**config.mk**
```make
export PLATFORM = asap7
export DESIGN_NAME = layer_ram_engine_flat
export DESIGN_NICKNAME = d
export VERILOG_FILES = /design/src/rtl/layer_ram_engine_if.sv /design/src/rtl/layer_ram_engine.sv /design/src/flat_wrapper.sv
export SDC_FILE = /design/constraint.sdc
export NUM_CORES = 1
export LEC_CHECK = 0
export ABC_CLOCK_PERIOD_IN_PS = 1900
export BUFFER_PORTS_ARGS = -buffer_cell BUFx2_ASAP7_75t_R
export CAP_MARGIN = 20
export CORE_AREA = 2 2 13.5 13.7
export CORNER = TC
export CTS_CLUSTER_SIZE = 12
export DETAILED_ROUTE_END_ITERATION = 10
export DIE_AREA = 0 0 15.5 15.7
export PLACE_DENSITY = 0.82
export SETUP_SLACK_MARGIN = 5.0
export SLEW_MARGIN = 40
export SYNTH_ARGS = -nofsm -noshare
export SYNTH_HDL_FRONTEND = slang
export SYNTH_SLANG_ARGS = --single-unit
```
**constraint.sdc**
```tcl
# times in ps, capacitances in fF
create_clock -name clk -period 1900 [get_ports clk]
set_input_delay 380 -clock clk [delete_from_list [all_inputs] [get_ports clk]]
set_output_delay 380 -clock clk [all_outputs]
set_load 1 [all_outputs]
```
**src/rtl/layer_ram_engine_if.sv**
```systemverilog
// Single-port weight/activation RAM bus between layer_ram_engine (master) and the RAM (slave).
// Read data is registered in the RAM: valid the cycle after ram_rd_en.
interface layer_ram_engine_if #(
  parameter int ADDR_W = 10,
  parameter int DATA_W = 8
);
  logic [ADDR_W-1:0] ram_addr;
  logic              ram_rd_en;
  logic [DATA_W-1:0] ram_rdata;
  logic              ram_wr_en;
  logic [DATA_W-1:0] ram_wdata;

  modport master (
    output ram_addr, ram_rd_en, ram_wr_en, ram_wdata,
    input  ram_rdata
  );

  modport slave (
    input  ram_addr, ram_rd_en, ram_wr_en, ram_wdata,
    output ram_rdata
  );
endinterface

```
**src/rtl/layer_ram_engine.sv**
```systemverilog
// One fully connected layer per start: N x N MAC over shared RAM, ReLU/saturate, write back, pulse done.
// Optional per-neuron bias preload is enabled with `define LAYER_RAM_BIAS_EN.
module layer_ram_engine #(
  parameter int N        = 4,
  parameter int DATA_W   = 8,
  parameter int FRAC     = 4,
  parameter int ACC_W    = 20,
  parameter int ADDR_W   = 10,
  parameter int ACT_BASE = 0,
  parameter int W_BASE   = 64,
  parameter int B_BASE   = 128
) (
  input  logic                clk,
  input  logic                reset,
  input  logic                start,
  input  logic [1:0]          layer,
  input  logic                layer_sel,
  output logic                done,
  output logic                busy,
  layer_ram_engine_if.master  ram
);
  localparam int IW = $clog2(N);

  if (ACC_W < 2*DATA_W + IW) begin : g_acc_chk
    $error("layer_ram_engine: ACC_W too narrow for N products");
  end
  if (W_BASE + 4*N*N > (1 << ADDR_W) || B_BASE + 4*N > (1 << ADDR_W)) begin : g_addr_chk
    $error("layer_ram_engine: weight/bias region exceeds address space");
  end

  typedef enum logic [2:0] {
    S_IDLE, S_RD_B, S_LD_B, S_RD_X, S_RD_W, S_MAC, S_WRITE, S_DONE
  } state_t;

`ifdef LAYER_RAM_BIAS_EN
  localparam state_t NEURON_FIRST = S_RD_B;
`else
  localparam state_t NEURON_FIRST = S_RD_X;
`endif

  localparam logic [IW-1:0]     LAST  = IW'(N-1);
  localparam logic [ADDR_W-1:0] A_N   = ADDR_W'(N);
  localparam logic [ADDR_W-1:0] A_ACT = ADDR_W'(ACT_BASE);
  localparam logic [ADDR_W-1:0] A_W   = ADDR_W'(W_BASE);
  localparam logic signed [ACC_W-1:0] SAT_HI = ACC_W'((1 << (DATA_W-1)) - 1);
  localparam logic signed [ACC_W-1:0] SAT_LO = ~SAT_HI;

  state_t                    state, state_nxt;
  logic [1:0]                lyr;
  logic                      sel;
  logic [IW-1:0]             i_cnt, j_cnt;
  logic [DATA_W-1:0]         x_reg;
  logic signed [ACC_W-1:0]   acc;

  // Address generation from latched layer and running neuron/input counters
  logic [ADDR_W-1:0] l_off, x_addr, w_addr, o_addr;
  assign l_off  = ADDR_W'(lyr) * A_N;
  assign x_addr = A_ACT + l_off + ADDR_W'(i_cnt);
  assign o_addr = A_ACT + l_off + A_N + ADDR_W'(j_cnt);
  assign w_addr = A_W + l_off * A_N + ADDR_W'(j_cnt) * A_N + ADDR_W'(i_cnt);

`ifdef LAYER_RAM_BIAS_EN
  localparam logic [ADDR_W-1:0] A_B = ADDR_W'(B_BASE);
  logic [ADDR_W-1:0]       b_addr;
  logic signed [ACC_W-1:0] bias_ext;
  assign b_addr   = A_B + l_off + ADDR_W'(j_cnt);
  assign bias_ext = {{(ACC_W-DATA_W){ram.ram_rdata[DATA_W-1]}}, ram.ram_rdata};
`endif

  // MAC: x was latched in RD_W, weight arrives on rdata during MAC
  logic signed [2*DATA_W-1:0] prod;
  logic signed [ACC_W-1:0]    acc_mac;
  assign prod    = $signed(x_reg) * $signed(ram.ram_rdata);
  assign acc_mac = acc + {{(ACC_W-2*DATA_W){prod[2*DATA_W-1]}}, prod};

  logic signed [ACC_W-1:0] scaled;
  logic [DATA_W-1:0]       sat_val;
  assign scaled = acc >>> FRAC;

  always_comb begin
    sat_val = scaled[DATA_W-1:0];
    if (!sel && scaled[ACC_W-1])  sat_val = '0;
    else if (scaled > SAT_HI)     sat_val = SAT_HI[DATA_W-1:0];
    else if (scaled < SAT_LO)     sat_val = SAT_LO[DATA_W-1:0];
  end

  always_ff @(posedge clk or negedge reset) begin
    if (!reset) state <= S_IDLE;
    else        state <= state_nxt;
  end

  always_comb begin
    state_nxt     = state;
    ram.ram_addr  = '0;
    ram.ram_rd_en = 1'b0;
    ram.ram_wr_en = 1'b0;
    ram.ram_wdata = '0;
    case (state)
      S_IDLE: if (start) state_nxt = NEURON_FIRST;
`ifdef LAYER_RAM_BIAS_EN
      S_RD_B: begin
        ram.ram_addr  = b_addr;
        ram.ram_rd_en = 1'b1;
        state_nxt     = S_LD_B;
      end
      S_LD_B: state_nxt = S_RD_X;
`endif
      S_RD_X: begin
        ram.ram_addr  = x_addr;
        ram.ram_rd_en = 1'b1;
        state_nxt     = S_RD_W;
      end
      S_RD_W: begin
        ram.ram_addr  = w_addr;
        ram.ram_rd_en = 1'b1;
        state_nxt     = S_MAC;
      end
      S_MAC:   state_nxt = (i_cnt == LAST) ? S_WRITE : S_RD_X;
      S_WRITE: begin
        ram.ram_addr  = o_addr;
        ram.ram_wr_en = 1'b1;
        ram.ram_wdata = sat_val;
        state_nxt     = (j_cnt == LAST) ? S_DONE : NEURON_FIRST;
      end
      S_DONE:  state_nxt = S_IDLE;
      default: state_nxt = S_IDLE;
    endcase
  end

  always_ff @(posedge clk or negedge reset) begin
    if (!reset) begin
      lyr   <= '0;
      sel   <= 1'b0;
      i_cnt <= '0;
      j_cnt <= '0;
      x_reg <= '0;
      acc   <= '0;
    end else begin
      case (state)
        S_IDLE: if (start) begin
          lyr   <= layer;
          sel   <= layer_sel;
          acc   <= '0;
          i_cnt <= '0;
          j_cnt <= '0;
        end
`ifdef LAYER_RAM_BIAS_EN
        S_LD_B: acc <= bias_ext <<< FRAC;
`endif
        S_RD_W: x_reg <= ram.ram_rdata;
        S_MAC: begin
          acc <= acc_mac;
          if (i_cnt != LAST) i_cnt <= i_cnt + 1'b1;
        end
        S_WRITE: if (j_cnt != LAST) begin
          j_cnt <= j_cnt + 1'b1;
          i_cnt <= '0;
          acc   <= '0;
        end
        default: ;
      endcase
    end
  end

  assign done = (state == S_DONE);
  assign busy = (state != S_IDLE) && (state != S_DONE);
endmodule

```
**src/flat_wrapper.sv**
```systemverilog
// flat-port wrapper written by rule: the top's interface ports become plain ports
module layer_ram_engine_flat 
#(
  parameter int N        = 4,
  parameter int DATA_W   = 8,
  parameter int FRAC     = 4,
  parameter int ACC_W    = 20,
  parameter int ADDR_W   = 10,
  parameter int ACT_BASE = 0,
  parameter int W_BASE   = 64,
  parameter int B_BASE   = 128
)
  (clk, reset, start, layer, layer_sel, done, busy, ram_ram_addr, ram_ram_rd_en, ram_ram_wr_en, ram_ram_wdata, ram_ram_rdata);
  layer_ram_engine_if #(.ADDR_W(ADDR_W), .DATA_W(DATA_W)) ram_i ();
  input  logic clk;
  input  logic reset;
  input  logic start;
  input  logic [1:0] layer;
  input  logic layer_sel;
  output logic done;
  output logic busy;
  output wire logic [$bits(ram_i.ram_addr)-1:0] ram_ram_addr;
  output wire logic [$bits(ram_i.ram_rd_en)-1:0] ram_ram_rd_en;
  output wire logic [$bits(ram_i.ram_wr_en)-1:0] ram_ram_wr_en;
  output wire logic [$bits(ram_i.ram_wdata)-1:0] ram_ram_wdata;
  input wire logic [$bits(ram_i.ram_rdata)-1:0] ram_ram_rdata;
  assign ram_ram_addr = ram_i.ram_addr;
  assign ram_ram_rd_en = ram_i.ram_rd_en;
  assign ram_ram_wr_en = ram_i.ram_wr_en;
  assign ram_ram_wdata = ram_i.ram_wdata;
  assign ram_i.ram_rdata = ram_ram_rdata;
  layer_ram_engine #(.N(N), .DATA_W(DATA_W), .FRAC(FRAC), .ACC_W(ACC_W), .ADDR_W(ADDR_W), .ACT_BASE(ACT_BASE), .W_BASE(W_BASE), .B_BASE(B_BASE)) u_core (.clk(clk), .reset(reset), .start(start), .layer(layer), .layer_sel(layer_sel), .done(done), .busy(busy), .ram(ram_i));
endmodule
```
==> summary.txt, run 1 <==
Detailed routing
  – WL final: approximately 1500 µm
  – DRT iter0 DRCs: 169
  – Routed vias/inst: 7.31
  – Wire length per cell: 1.91 µm
  – Post-route ant nets: 0
  – 1st-pass router iterations: 6
  – Vias: 5,820
  – DRC Markers: 0

Worst setup path
  – Reg2Reg Depth: 23
  – CP max FO: 16
  – Critical Path Start: ram_ram_rdata[0]
  – WP data arrival: 1278 ps
  – Top delay family on crit path: adder cells
  – FF-to-FF End: u_core.acc[18]$_DFFE_PN0P_
  – Crit path required time: 1955 ps
  – CP Depth: 24
  – Buf/Inv on CP: 6
  – Worst R2R Setup Slack: 913 ps
  – Worst path slowest cell: FAx1
  – Critical R2R Launch: u_core.x_reg[4]$_DFFE_PN0P_
  – Critical setup path kind: input pin to flop
  – CP cell instances: BUFx2 -> INVx1 -> OA211x2 -> OR2x2 -> FAx1 -> XOR2x2 -> FAx1 -> INVx1 -> FAx1 -> INVx1 -> FAx1 -> FAx1 -> INVx1 -> FAx1 -> INVx1 -> AO21x1 -> AO21x1 -> AO211x2 -> AO221x1 -> OA211x2 -> MAJx2 -> AND5x1 -> OA211x2 -> AO221x1
  – Setup crit start kind: input pin
  – Worst path max stage delay: between 70 and 80 ps
  – Crit path capture: u_core.acc[18]$_DFFE_PN0P_
  – Worst path most repeated cell: FAx1
  – Worst Setup End Kind: flop

STA
  – Worst Skew: 3.66 ps
  – Unrepaired setup endpoints after global routing: no
  – Setup TNS: 0 ps
  – Maximum clock rate: just over 0.8 GHz
  – Min Tclk post-route: roughly 1200 ps
  – Max-slew violation count: 0
  – Rel. slew slack: 0.470
  – Final Cycle Share: 0.644
  – Count of final setup violators: 0
  – Fin. Hold Viols: 0
  – Worst-margin pin slew: 170 ps

Final layout
  – Antenna diodes: 0
  – Register Area: around 14 µm²
  – Nets: 777
  – Layout cell share with drive strength beyond 1: 0.348
  – Largest register FFs: 20
  – Syn-to-layout area delta: 6.77%
  – Commonest non-fill, non-tap cell in the layout: INVx1
  – Leading cell types in the layout, fill and taps excluded: INVx1 (107), AND2x2 (61), FAx1 (52)
  – Layout fillers: 682
  – Multi-input logic area: 57.9 µm²

CTS
  – Clk slew on worst S/H paths: 26 ps
  – Setup bufs post-CTS: 0
  – Worst skew pair latency: just under 60 ps
  – CTS buffer count: 5
  – # hold bufs at CTS: 0
  – CTS Sinks: 38
  – Clk buf depth: 2
  – H-tree Lvls: 2
  – Post_cts resized: 0
  – TritonCTS clock tree: built
  – CTS root buf: BUFx4

Yosys
  – Post-synthesis sequential area ratio: 0.180
  – Synth unique cells: about 50
  – Ys async rst share: 1.00
  – Synth warnings: 1
  – Simple-gate portion of the synthesized area: 0.238
  – Xor and xnor area share after synthesis: 0.0811
  – Post-synthesis cell count: 660
  – Fraction of the mapped netlist area in compound gates: 0.244
  – Cell area after synthesis: 79.9 µm²
  – Post-synth top flop: DFFASRHQNx1
  – Fraction of the mapped netlist area in adder cells: 0.161
  – Avg Synthesized Cell Area: 0.121 µm²
  – Synthesized flop and latch total: 38
  – Combinational family with the most area after synthesis: compound AO/OA/AOI/OAI gates

GRT
  – Largest net degree at the start of global routing: 39
  – Gr usage total: 0.0759
  – Vias in the first global route: 5,544
  – First-pass GRT wire length: 2520 µm
  – Total grt overflow: 0

Die
  – Die area: 243 µm²
  – I/O Pins: 36
  – Die X: 15.5 µm
  – Core ar.: 130 µm²
  – Cell row count: 42
  – Initial Util: 0.615
  – Die Y-Extent: approximately 16 µm

Job
  – Max-cap violations: 0

Place
  – Hpwl dp: 1230 µm
  – Port Buf Inserts: 32
  – Gpl congestion: 0.554

Run status
  – Status: finished clean

Worst hold path
  – Worst hold path type: flop to flop
  – Worst Hold Depth: 1
[metrics by stage]
| stage | cells | worst slack (ps) | area (µm²) | utilization | hold slack (ps) |
|---|---|---|---|---|---|
| global route | 796 | 637 | 85.3 | 0.657 | 58.5 |
| floorplan | 699 | 682 | 81.6 | - | 55.4 |
| global placement | 782 | 635 | 83.6 | 0.644 | 57.2 |
| finish | 796 | 677 | 85.3 | 0.657 | 57.6 |
| CTS | 792 | 676 | 84.5 | 0.651 | 57.9 |
| detailed placement | 784 | 613 | 83.8 | 0.645 | 58.3 |
[area by class of cell]
type                            count  area share
Tap cell                           84      0.0287
Tie cell                           41      0.0210
Clock buffer                        5     0.00598
Timing Repair Buffer               38      0.0381
Sequential cell                    38       0.169
Inverter                          108      0.0557
Clock inverter                      3     0.00291
Multi-Input combinational cell    479       0.679
[kinds of logic (layout without fill, tap and decap cells)]
family                   Yosys count  in the layout
AND/OR/NAND/NOR                  209            209
AO/OA/AOI/OAI                    161            161
buffers and inverters            141            154
adder cells (fa/ha/maj)           69             69
XOR/XNOR                          40             40
flip-flops                        38             38
other                              2             41
[per-layer routing]
| metal | GRT usage | wire, µm |
|---|---|---|
| M2 | 0.157 | 496 |
| M4 | 0.0182 | 145 |
| M7 | 0 | 0 |
| M6 | 0 | 0 |
| M5 | 0.0151 | 30 |
| M3 | 0.173 | 846 |
[worst reg2reg max path, stage by stage, from the launching register on]
cell         delay [ps]
DFFASRHQNx1          84
INVx1                43
NAND2x1              33
FAx1                 72
OA21x2               38
NOR2x1               18
FAx1                 39
INVx1                19
FAx1                132
INVx1                33
FAx1                 72
FAx1                 37
INVx1                25
FAx1                 36
INVx1                22
AO21x1               26
AO21x1               25
AO211x2              28
AO221x1              30
OA211x2              39
MAJx2                37
AND5x1               32
OA211x2              32
AO221x1              31
[worst min path at each step]
stage,startpoint,end,slack [ps]
2_1_floorplan,u_core.acc[3]$_DFFE_PN0P_,u_core.acc[3]$_DFFE_PN0P_,55
3_3_place_gp,u_core.acc[3]$_DFFE_PN0P_,u_core.acc[3]$_DFFE_PN0P_,57
3_5_place_dp,u_core.acc[3]$_DFFE_PN0P_,u_core.acc[3]$_DFFE_PN0P_,58
4_1_cts,u_core.acc[3]$_DFFE_PN0P_,u_core.acc[3]$_DFFE_PN0P_,58
5_1_grt,u_core.acc[3]$_DFFE_PN0P_,u_core.acc[3]$_DFFE_PN0P_,59
6_report,u_core.acc[3]$_DFFE_PN0P_,u_core.acc[3]$_DFFE_PN0P_,58
[cell usage after synthesis (7+ instances only)]
cell | n | area (µm²)
OA21x2 | 15 | 1.53
INVx1 | 107 | 4.68
NOR2x1 | 30 | 2.62
OAI21x1 | 18 | 2.10
XNOR2x2 | 26 | 4.17
OR4x1 | 8 | 0.816
FAx1 | 52 | 10.6
OA211x2 | 31 | 3.62
AO21x1 | 40 | 3.50
DFFASRHQNx1 | 38 | 14.4
AO22x1 | 7 | 0.919
AND2x2 | 61 | 5.34
OR3x1 | 22 | 1.92
AND3x1 | 22 | 1.92
BUFx2 | 29 | 2.11
OR2x2 | 23 | 2.01
AND4x1 | 9 | 0.919
AOI21x1 | 14 | 1.63
XOR2x2 | 10 | 1.60
MAJx2 | 16 | 2.10
NAND2x1 | 23 | 2.01
Power of run 1 is left out: the tool's default activity adds up to more than one toggle a clock period on the data nets, which glitch-free logic cannot reach.
==> inputs of run 2 (changes only) <==
--- a/config.mk
+++ b/config.mk
@@ -5,7 +5,7 @@
 export SDC_FILE = /design/constraint.sdc
 export NUM_CORES = 1
 export LEC_CHECK = 0
-export ABC_CLOCK_PERIOD_IN_PS = 1900
+export ABC_CLOCK_PERIOD_IN_PS = 1180
 export BUFFER_PORTS_ARGS = -buffer_cell BUFx2_ASAP7_75t_R
 export CAP_MARGIN = 20
 export CORE_AREA = 2 2 13.5 13.7
==> constraint.sdc (replaced) <==
# times in ps, capacitances in fF
create_clock -name clk -period 1180 [get_ports clk]
set_input_delay 236 -clock clk [delete_from_list [all_inputs] [get_ports clk]]
set_output_delay 236 -clock clk [all_outputs]
set_load 1 [all_outputs]
==> run 2 against run 1 <==
Setup slack lost 580 ps. Die area is the same. Highest routed layer unchanged. Via count shrank 0.22%. Flip-flop and latch count is the same. Clock-buffer cell count grew 1.
==> summary.txt, run 2 (synthesis gave the netlist of run 1 again) <==
Die
  – Die area: 243 µm² (unchanged)
  – Initial Util: 0.615 (unchanged)
  – Die X: 15.5 µm (unchanged)
  – Core ar.: 130 µm² (unchanged)
  – Die Y-Extent: 15.7 µm (unchanged)
  – Cell row count: 42 (unchanged)
  – I/O Pins: 36 (unchanged)

Detailed routing
  – WL M2: 513 µm (+3.4%)
  – Wire length per cell: 1.91 µm (+0.26%)
  – DRT iter0 DRCs: 162 (-4.1%)
  – Post-route ant nets: 0 (unchanged)
  – DRC Markers: 0 (unchanged)
  – Top sig layer: M5
  – WL final: 1520 µm (+0.26%)
  – Routed wl M4: 134 µm (-7.6%)
  – Vias: 5,807 (-0.22%)
  – M3 wire length: 847 µm (+0.12%)
  – Routed vias/inst: 7.30 (-0.22%)
  – 1st-pass router iterations: 4 (-2)

CTS
  – CTS root buf: BUFx4
  – Clk buf depth: 2 (unchanged)
  – Worst skew pair latency: 59 ps (about the same)
  – Clk slew on worst S/H paths: 23 ps (-4 ps)
  – CTS Sinks: 38 (unchanged)
  – Post_cts resized: 0 (unchanged)
  – CTS buffer count: 5 (unchanged)
  – Setup bufs post-CTS: 0 (unchanged)
  – TritonCTS clock tree: built
  – H-tree Lvls: 2 (unchanged)
  – # hold bufs at CTS: 0 (unchanged)

GRT
  – Total grt overflow: 0 (unchanged)
  – Gr usage total: 0.0769 (+0.00107)
  – First-pass GRT wire length: 2540 µm (+1.1%)
  – Largest net degree at the start of global routing: 39 (unchanged)
  – Vias in the first global route: 5,540 (-0.072%)

Worst hold path
  – Worst hold path type: flop to flop

Place
  – Gpl congestion: 0.557 (+0.61%)
  – Hpwl dp: 1240 µm (+0.99%)
  – Port Buf Inserts: 32 (unchanged)

Job
  – Max-cap violations: 0 (unchanged)

STA
  – Unrepaired setup endpoints after global routing: no
  – Final Cycle Share: 0.919
  – Fin. Hold Viols: 0 (unchanged)
  – Setup TNS: 0 ps (unchanged)
  – Count of final setup violators: 0 (unchanged)
  – Min Tclk post-route: 1085 ps
  – Worst Skew: 4.81 ps (+1.15 ps)
  – Worst-margin pin slew: 172 ps (+2.57 ps)
  – Max-slew violation count: 0 (unchanged)
  – Rel. slew slack: 0.462 (-0.00804)
  – Worst hold slack: 58.3 ps (+0.717 ps)
  – Maximum clock rate: 0.922 GHz

Final layout
  – Layout cell share with drive strength beyond 1: 0.348 (unchanged)
  – Antenna diodes: 0 (unchanged)
  – Commonest non-fill, non-tap cell in the layout: INVx1
  – Syn-to-layout area delta: 6.75% (about the same)
  – Nets: 778 (+0.13%)
  – Largest register FFs: 20 (unchanged)
  – Leading cell types in the layout, fill and taps excluded: INVx1 (107), AND2x2 (61), FAx1 (52)

Worst setup path
  – WP data arrival: 1139 ps (-139 ps)
  – Worst Setup End Kind: flop
  – CP max FO: 16 (unchanged)
  – Critical setup path kind: input pin to flop
  – Crit path required time: 1234 ps (-721 ps)
  – Setup crit start kind: input pin
  – Worst R2R Setup Slack: 195 ps (-717 ps)

Run status
  – Status: finished clean
## run 2: final timing paths
kind                                              from                          end  cells after the start
max reg2reg                u_core.x_reg[4]$_DFFE_PN0P_   u_core.acc[18]$_DFFE_PN0P_                     23
max in group asynchronous                        reset  u_core.x_reg[4]$_DFFE_PN0P_                      3
min                          u_core.acc[3]$_DFFE_PN0P_    u_core.acc[3]$_DFFE_PN0P_                      1
max                                   ram_ram_rdata[0]   u_core.acc[18]$_DFFE_PN0P_                     24
min in group asynchronous                        reset  u_core.state[0]$_DFFE_PN0P_                      1
min reg2reg                  u_core.acc[3]$_DFFE_PN0P_    u_core.acc[3]$_DFFE_PN0P_                      1
## run 2: worst max-delay path, stage by stage
cell and delay (ps):
BUFx2 35, INVx1 37, OA211x2 43, OR2x2 25, FAx1 42, INVx1 19
FAx1 40, INVx1 20, FAx1 131, INVx1 34, FAx1 73, FAx1 37
INVx1 25, FAx1 36, INVx1 23, AO21x1 25, AO21x1 24, AO211x2 27
AO221x1 30, OA211x2 39, MAJx2 36, AND5x1 32, OA211x2 32, AO221x1 31
## run 2: layer usage
layer / vias to the layer above / track usage
M6: 0 / 0
M3: 328 / 0.174
M1: 2146 / -
M4: 38 / 0.0184
M2: 3295 / 0.163
M7: - / 0
M5: 0 / 0.0139
## run 2: cell type report
class | count | area (µm²)
Multi-Input combinational cell | 479 | 57.9
Fill cell | 686 | 44.6
Sequential cell | 38 | 14.4
Inverter | 108 | 4.75
Timing Repair Buffer | 39 | 3.24
Tap cell | 84 | 2.45
Tie cell | 41 | 1.79
Clock buffer | 6 | 0.685
Clock inverter | 1 | 0.0729
## run 2: per-stage QoR
| stage | util | instances | setup slack (ps) | area, µm² |
|---|---|---|---|---|
| 3_5_place_dp | 0.646 | 785 | 34.7 | 83.8 |
| 4_1_cts | 0.652 | 792 | 97.3 | 84.6 |
| 5_1_grt | 0.657 | 796 | 58.9 | 85.3 |
| 3_3_place_gp | 0.645 | 783 | 58.8 | 83.7 |
| 6_report | 0.657 | 796 | 95.0 | 85.3 |
| 2_1_floorplan | - | 699 | 106 | 81.6 |
Power of run 2 is left out for the same reason.
==> inputs of run 3 (changes only) <==
--- a/config.mk
+++ b/config.mk
@@ -8,12 +8,14 @@
 export ABC_CLOCK_PERIOD_IN_PS = 1180
 export BUFFER_PORTS_ARGS = -buffer_cell BUFx2_ASAP7_75t_R
 export CAP_MARGIN = 20
-export CORE_AREA = 2 2 13.5 13.7
+export CELL_PAD_IN_SITES_DETAIL_PLACEMENT = 0
+export CELL_PAD_IN_SITES_GLOBAL_PLACEMENT = 1
+export CORE_AREA = 2 2 14.8 15
 export CORNER = TC
 export CTS_CLUSTER_SIZE = 12
 export DETAILED_ROUTE_END_ITERATION = 10
-export DIE_AREA = 0 0 15.5 15.7
-export PLACE_DENSITY = 0.82
+export DIE_AREA = 0 0 16.8 17
+export PLACE_DENSITY_LB_ADDON = 0.1
 export SETUP_SLACK_MARGIN = 5.0
 export SLEW_MARGIN = 40
 export SYNTH_ARGS = -nofsm -noshare
==> run 3 against run 2 <==
Wire length rose by 1.9%. Final cell count rose by 2.0%. Design area rose by 1.2%. Register-to-register slack improved by 2 ps. Non-clock buffer count rose by 5. Sequential share of layout area fell by 0.20 points. Via count fell by 2.2%. Die area rose by 17%. First-iteration DRC count rose by 23%. Critical path type unchanged.
==> summary.txt, run 3 (synthesis gave the netlist of run 1 again) <==
STA
  – Setup TNS: 0 ps (unchanged)
  – Worst-margin pin slew: 178 ps (+5.97 ps)
  – Unrepaired setup endpoints after global routing: no
  – Max-slew violation count: 0 (unchanged)
  – Worst Skew: 3.92 ps (-0.889 ps)
  – Final Cycle Share: 0.922 (+0.00209)
  – Fin. Hold Viols: 0 (unchanged)
  – Maximum clock rate: 0.920 GHz (-0.23%)
  – Min Tclk post-route: 1087 ps (+2.46 ps)
  – Count of final setup violators: 0 (unchanged)
  – Rel. slew slack: 0.443 (-0.0186)

CTS
  – Worst skew pair latency: 58 ps (about the same)
  – Clk buf depth: 2 (unchanged)
  – CTS buffer count: 5 (unchanged)
  – # hold bufs at CTS: 0 (unchanged)
  – CTS root buf: BUFx4
  – TritonCTS clock tree: built
  – Post_cts resized: 0 (unchanged)
  – Clk slew on worst S/H paths: 25 ps (+2 ps)
  – H-tree Lvls: 2 (unchanged)
  – CTS Sinks: 38 (unchanged)
  – Setup bufs post-CTS: 0 (unchanged)

Die
  – Die X: 16.8 µm (+8.4%)
  – Die Y-Extent: 17 µm (+8.3%)
  – Die area: 286 µm² (+17%)
  – Core ar.: 162 µm² (+25%)
  – Cell row count: 47 (+12%)
  – I/O Pins: 36 (unchanged)
  – Initial Util: 0.494 (-0.121)

GRT
  – First-pass GRT wire length: 2580 µm (+1.3%)
  – Largest net degree at the start of global routing: 39 (unchanged)
  – Vias in the first global route: 5,412 (-2.3%)
  – Gr usage total: 0.0676 (-0.00936)
  – Total grt overflow: 0 (unchanged)

Detailed routing
  – 1st-pass router iterations: 3 (-1)
  – WL final: 1550 µm (+1.9%)
  – Wire length per cell: 1.91 µm (-0.10%)
  – DRC Markers: 0 (unchanged)
  – Routed vias/inst: 6.99 (-4.2%)
  – DRT iter0 DRCs: 200 (+23%)
  – Vias: 5,677 (-2.2%)
  – Post-route ant nets: 0 (unchanged)

Worst setup path
  – Worst Setup End Kind: flop
  – Setup crit start kind: input pin
  – Critical Path Start: ram_ram_rdata[0]
  – Crit path required time: 1232 ps (-2 ps)
  – WP data arrival: 1140 ps (about the same)
  – Reg2Reg Depth: 23 (unchanged)
  – Worst R2R Setup Slack: 198 ps (+2 ps)
  – FF-to-FF End: u_core.acc[18]$_DFFE_PN0P_
  – CP max FO: 16 (unchanged)
  – Critical setup path kind: input pin to flop
  – Critical R2R Launch: u_core.x_reg[4]$_DFFE_PN0P_
  – Crit path capture: u_core.acc[18]$_DFFE_PN0P_

Job
  – Max-cap violations: 0 (unchanged)

Place
  – Hpwl dp: 1270 µm (+2.7%)
  – Gpl congestion: 0.548 (-1.6%)
  – Port Buf Inserts: 32 (unchanged)

Final layout
  – Leading cell types in the layout, fill and taps excluded: INVx1 (107), AND2x2 (61), FAx1 (52)
  – Layout cell share with drive strength beyond 1: 0.354 (+0.00545)
  – Syn-to-layout area delta: 8.05%
  – Antenna diodes: 0 (unchanged)
  – Register Area: 14.4 µm² (unchanged)
  – Commonest non-fill, non-tap cell in the layout: INVx1
  – Layout fillers: 908 (+32%)
  – Multi-input logic area: 57.9 µm² (unchanged)
  – Largest register FFs: 20 (unchanged)
  – Nets: 783 (+0.64%)

Worst hold path
  – Worst hold path type: flop to flop

Run status
  – Status: finished clean
run 3: changes by cell type in the layout (fill, tap and decap cells not counted), sizes merged:
cell  before  now
BUF       45   51
run 3: final cells by class:
cell class / count / share of cell area
multi-input combinational: 479 / 0.671
clock inverter: 1 / 0.00101
clock buffer: 7 / 0.0103
timing repair buffer: 44 / 0.0436
inverter: 108 / 0.0551
tie: 41 / 0.0208
tap: 94 / 0.0318
sequential: 38 / 0.167
run 3: metrics by stage:
step	cells	worst slack (ps)	hold slack (ps)	area (µm²)	utilization
2_1_floorplan	699	106	55.4	81.6	-
3_3_place_gp	797	50.1	57.3	84.3	0.521
3_5_place_dp	802	33.3	58.0	84.9	0.525
4_1_cts	810	96.0	57.2	85.9	0.531
5_1_grt	812	49.7	59.3	86.3	0.534
6_report	812	92.6	57.2	86.3	0.534
run 3: metal layers:
metal / up-vias / track usage / part of all wire / wire (µm)
M5: 0 / 0.00874 / 0.010 / 16
M2: 3245 / 0.151 / 0.39 / 611
M4: 22 / 0.0159 / 0.066 / 102
M3: 250 / 0.148 / 0.53 / 821
M6: 0 / 0 / 0 / 0
M7: - / 0 / 0 / 0
M1: 2160 / - / - / -
run 3: critical path: stages:
cell,delay [ps]
BUFx2,36
INVx1,38
OA211x2,42
OR2x2,25
FAx1,41
INVx1,19
FAx1,42
INVx1,21
FAx1,132
INVx1,33
FAx1,73
FAx1,37
INVx1,25
FAx1,34
INVx1,22
AO21x1,25
AO21x1,24
AO211x2,27
AO221x1,30
OA211x2,39
MAJx2,37
AND5x1,32
OA211x2,32
AO221x1,31
run 3: how the worst min path moves through the flow:
stage	end	startpoint	cells past startpoint	slack [ps]
floorplan	u_core.acc[3]$_DFFE_PN0P_	u_core.acc[3]$_DFFE_PN0P_	1	55
global placement	u_core.acc[3]$_DFFE_PN0P_	u_core.acc[3]$_DFFE_PN0P_	1	57
detailed placement	u_core.acc[3]$_DFFE_PN0P_	u_core.acc[3]$_DFFE_PN0P_	1	58
CTS	u_core.acc[3]$_DFFE_PN0P_	u_core.acc[3]$_DFFE_PN0P_	1	57
global route	u_core.acc[3]$_DFFE_PN0P_	u_core.acc[3]$_DFFE_PN0P_	1	59
finish	u_core.acc[3]$_DFFE_PN0P_	u_core.acc[3]$_DFFE_PN0P_	1	57
Power of run 3 is left out for the same reason.
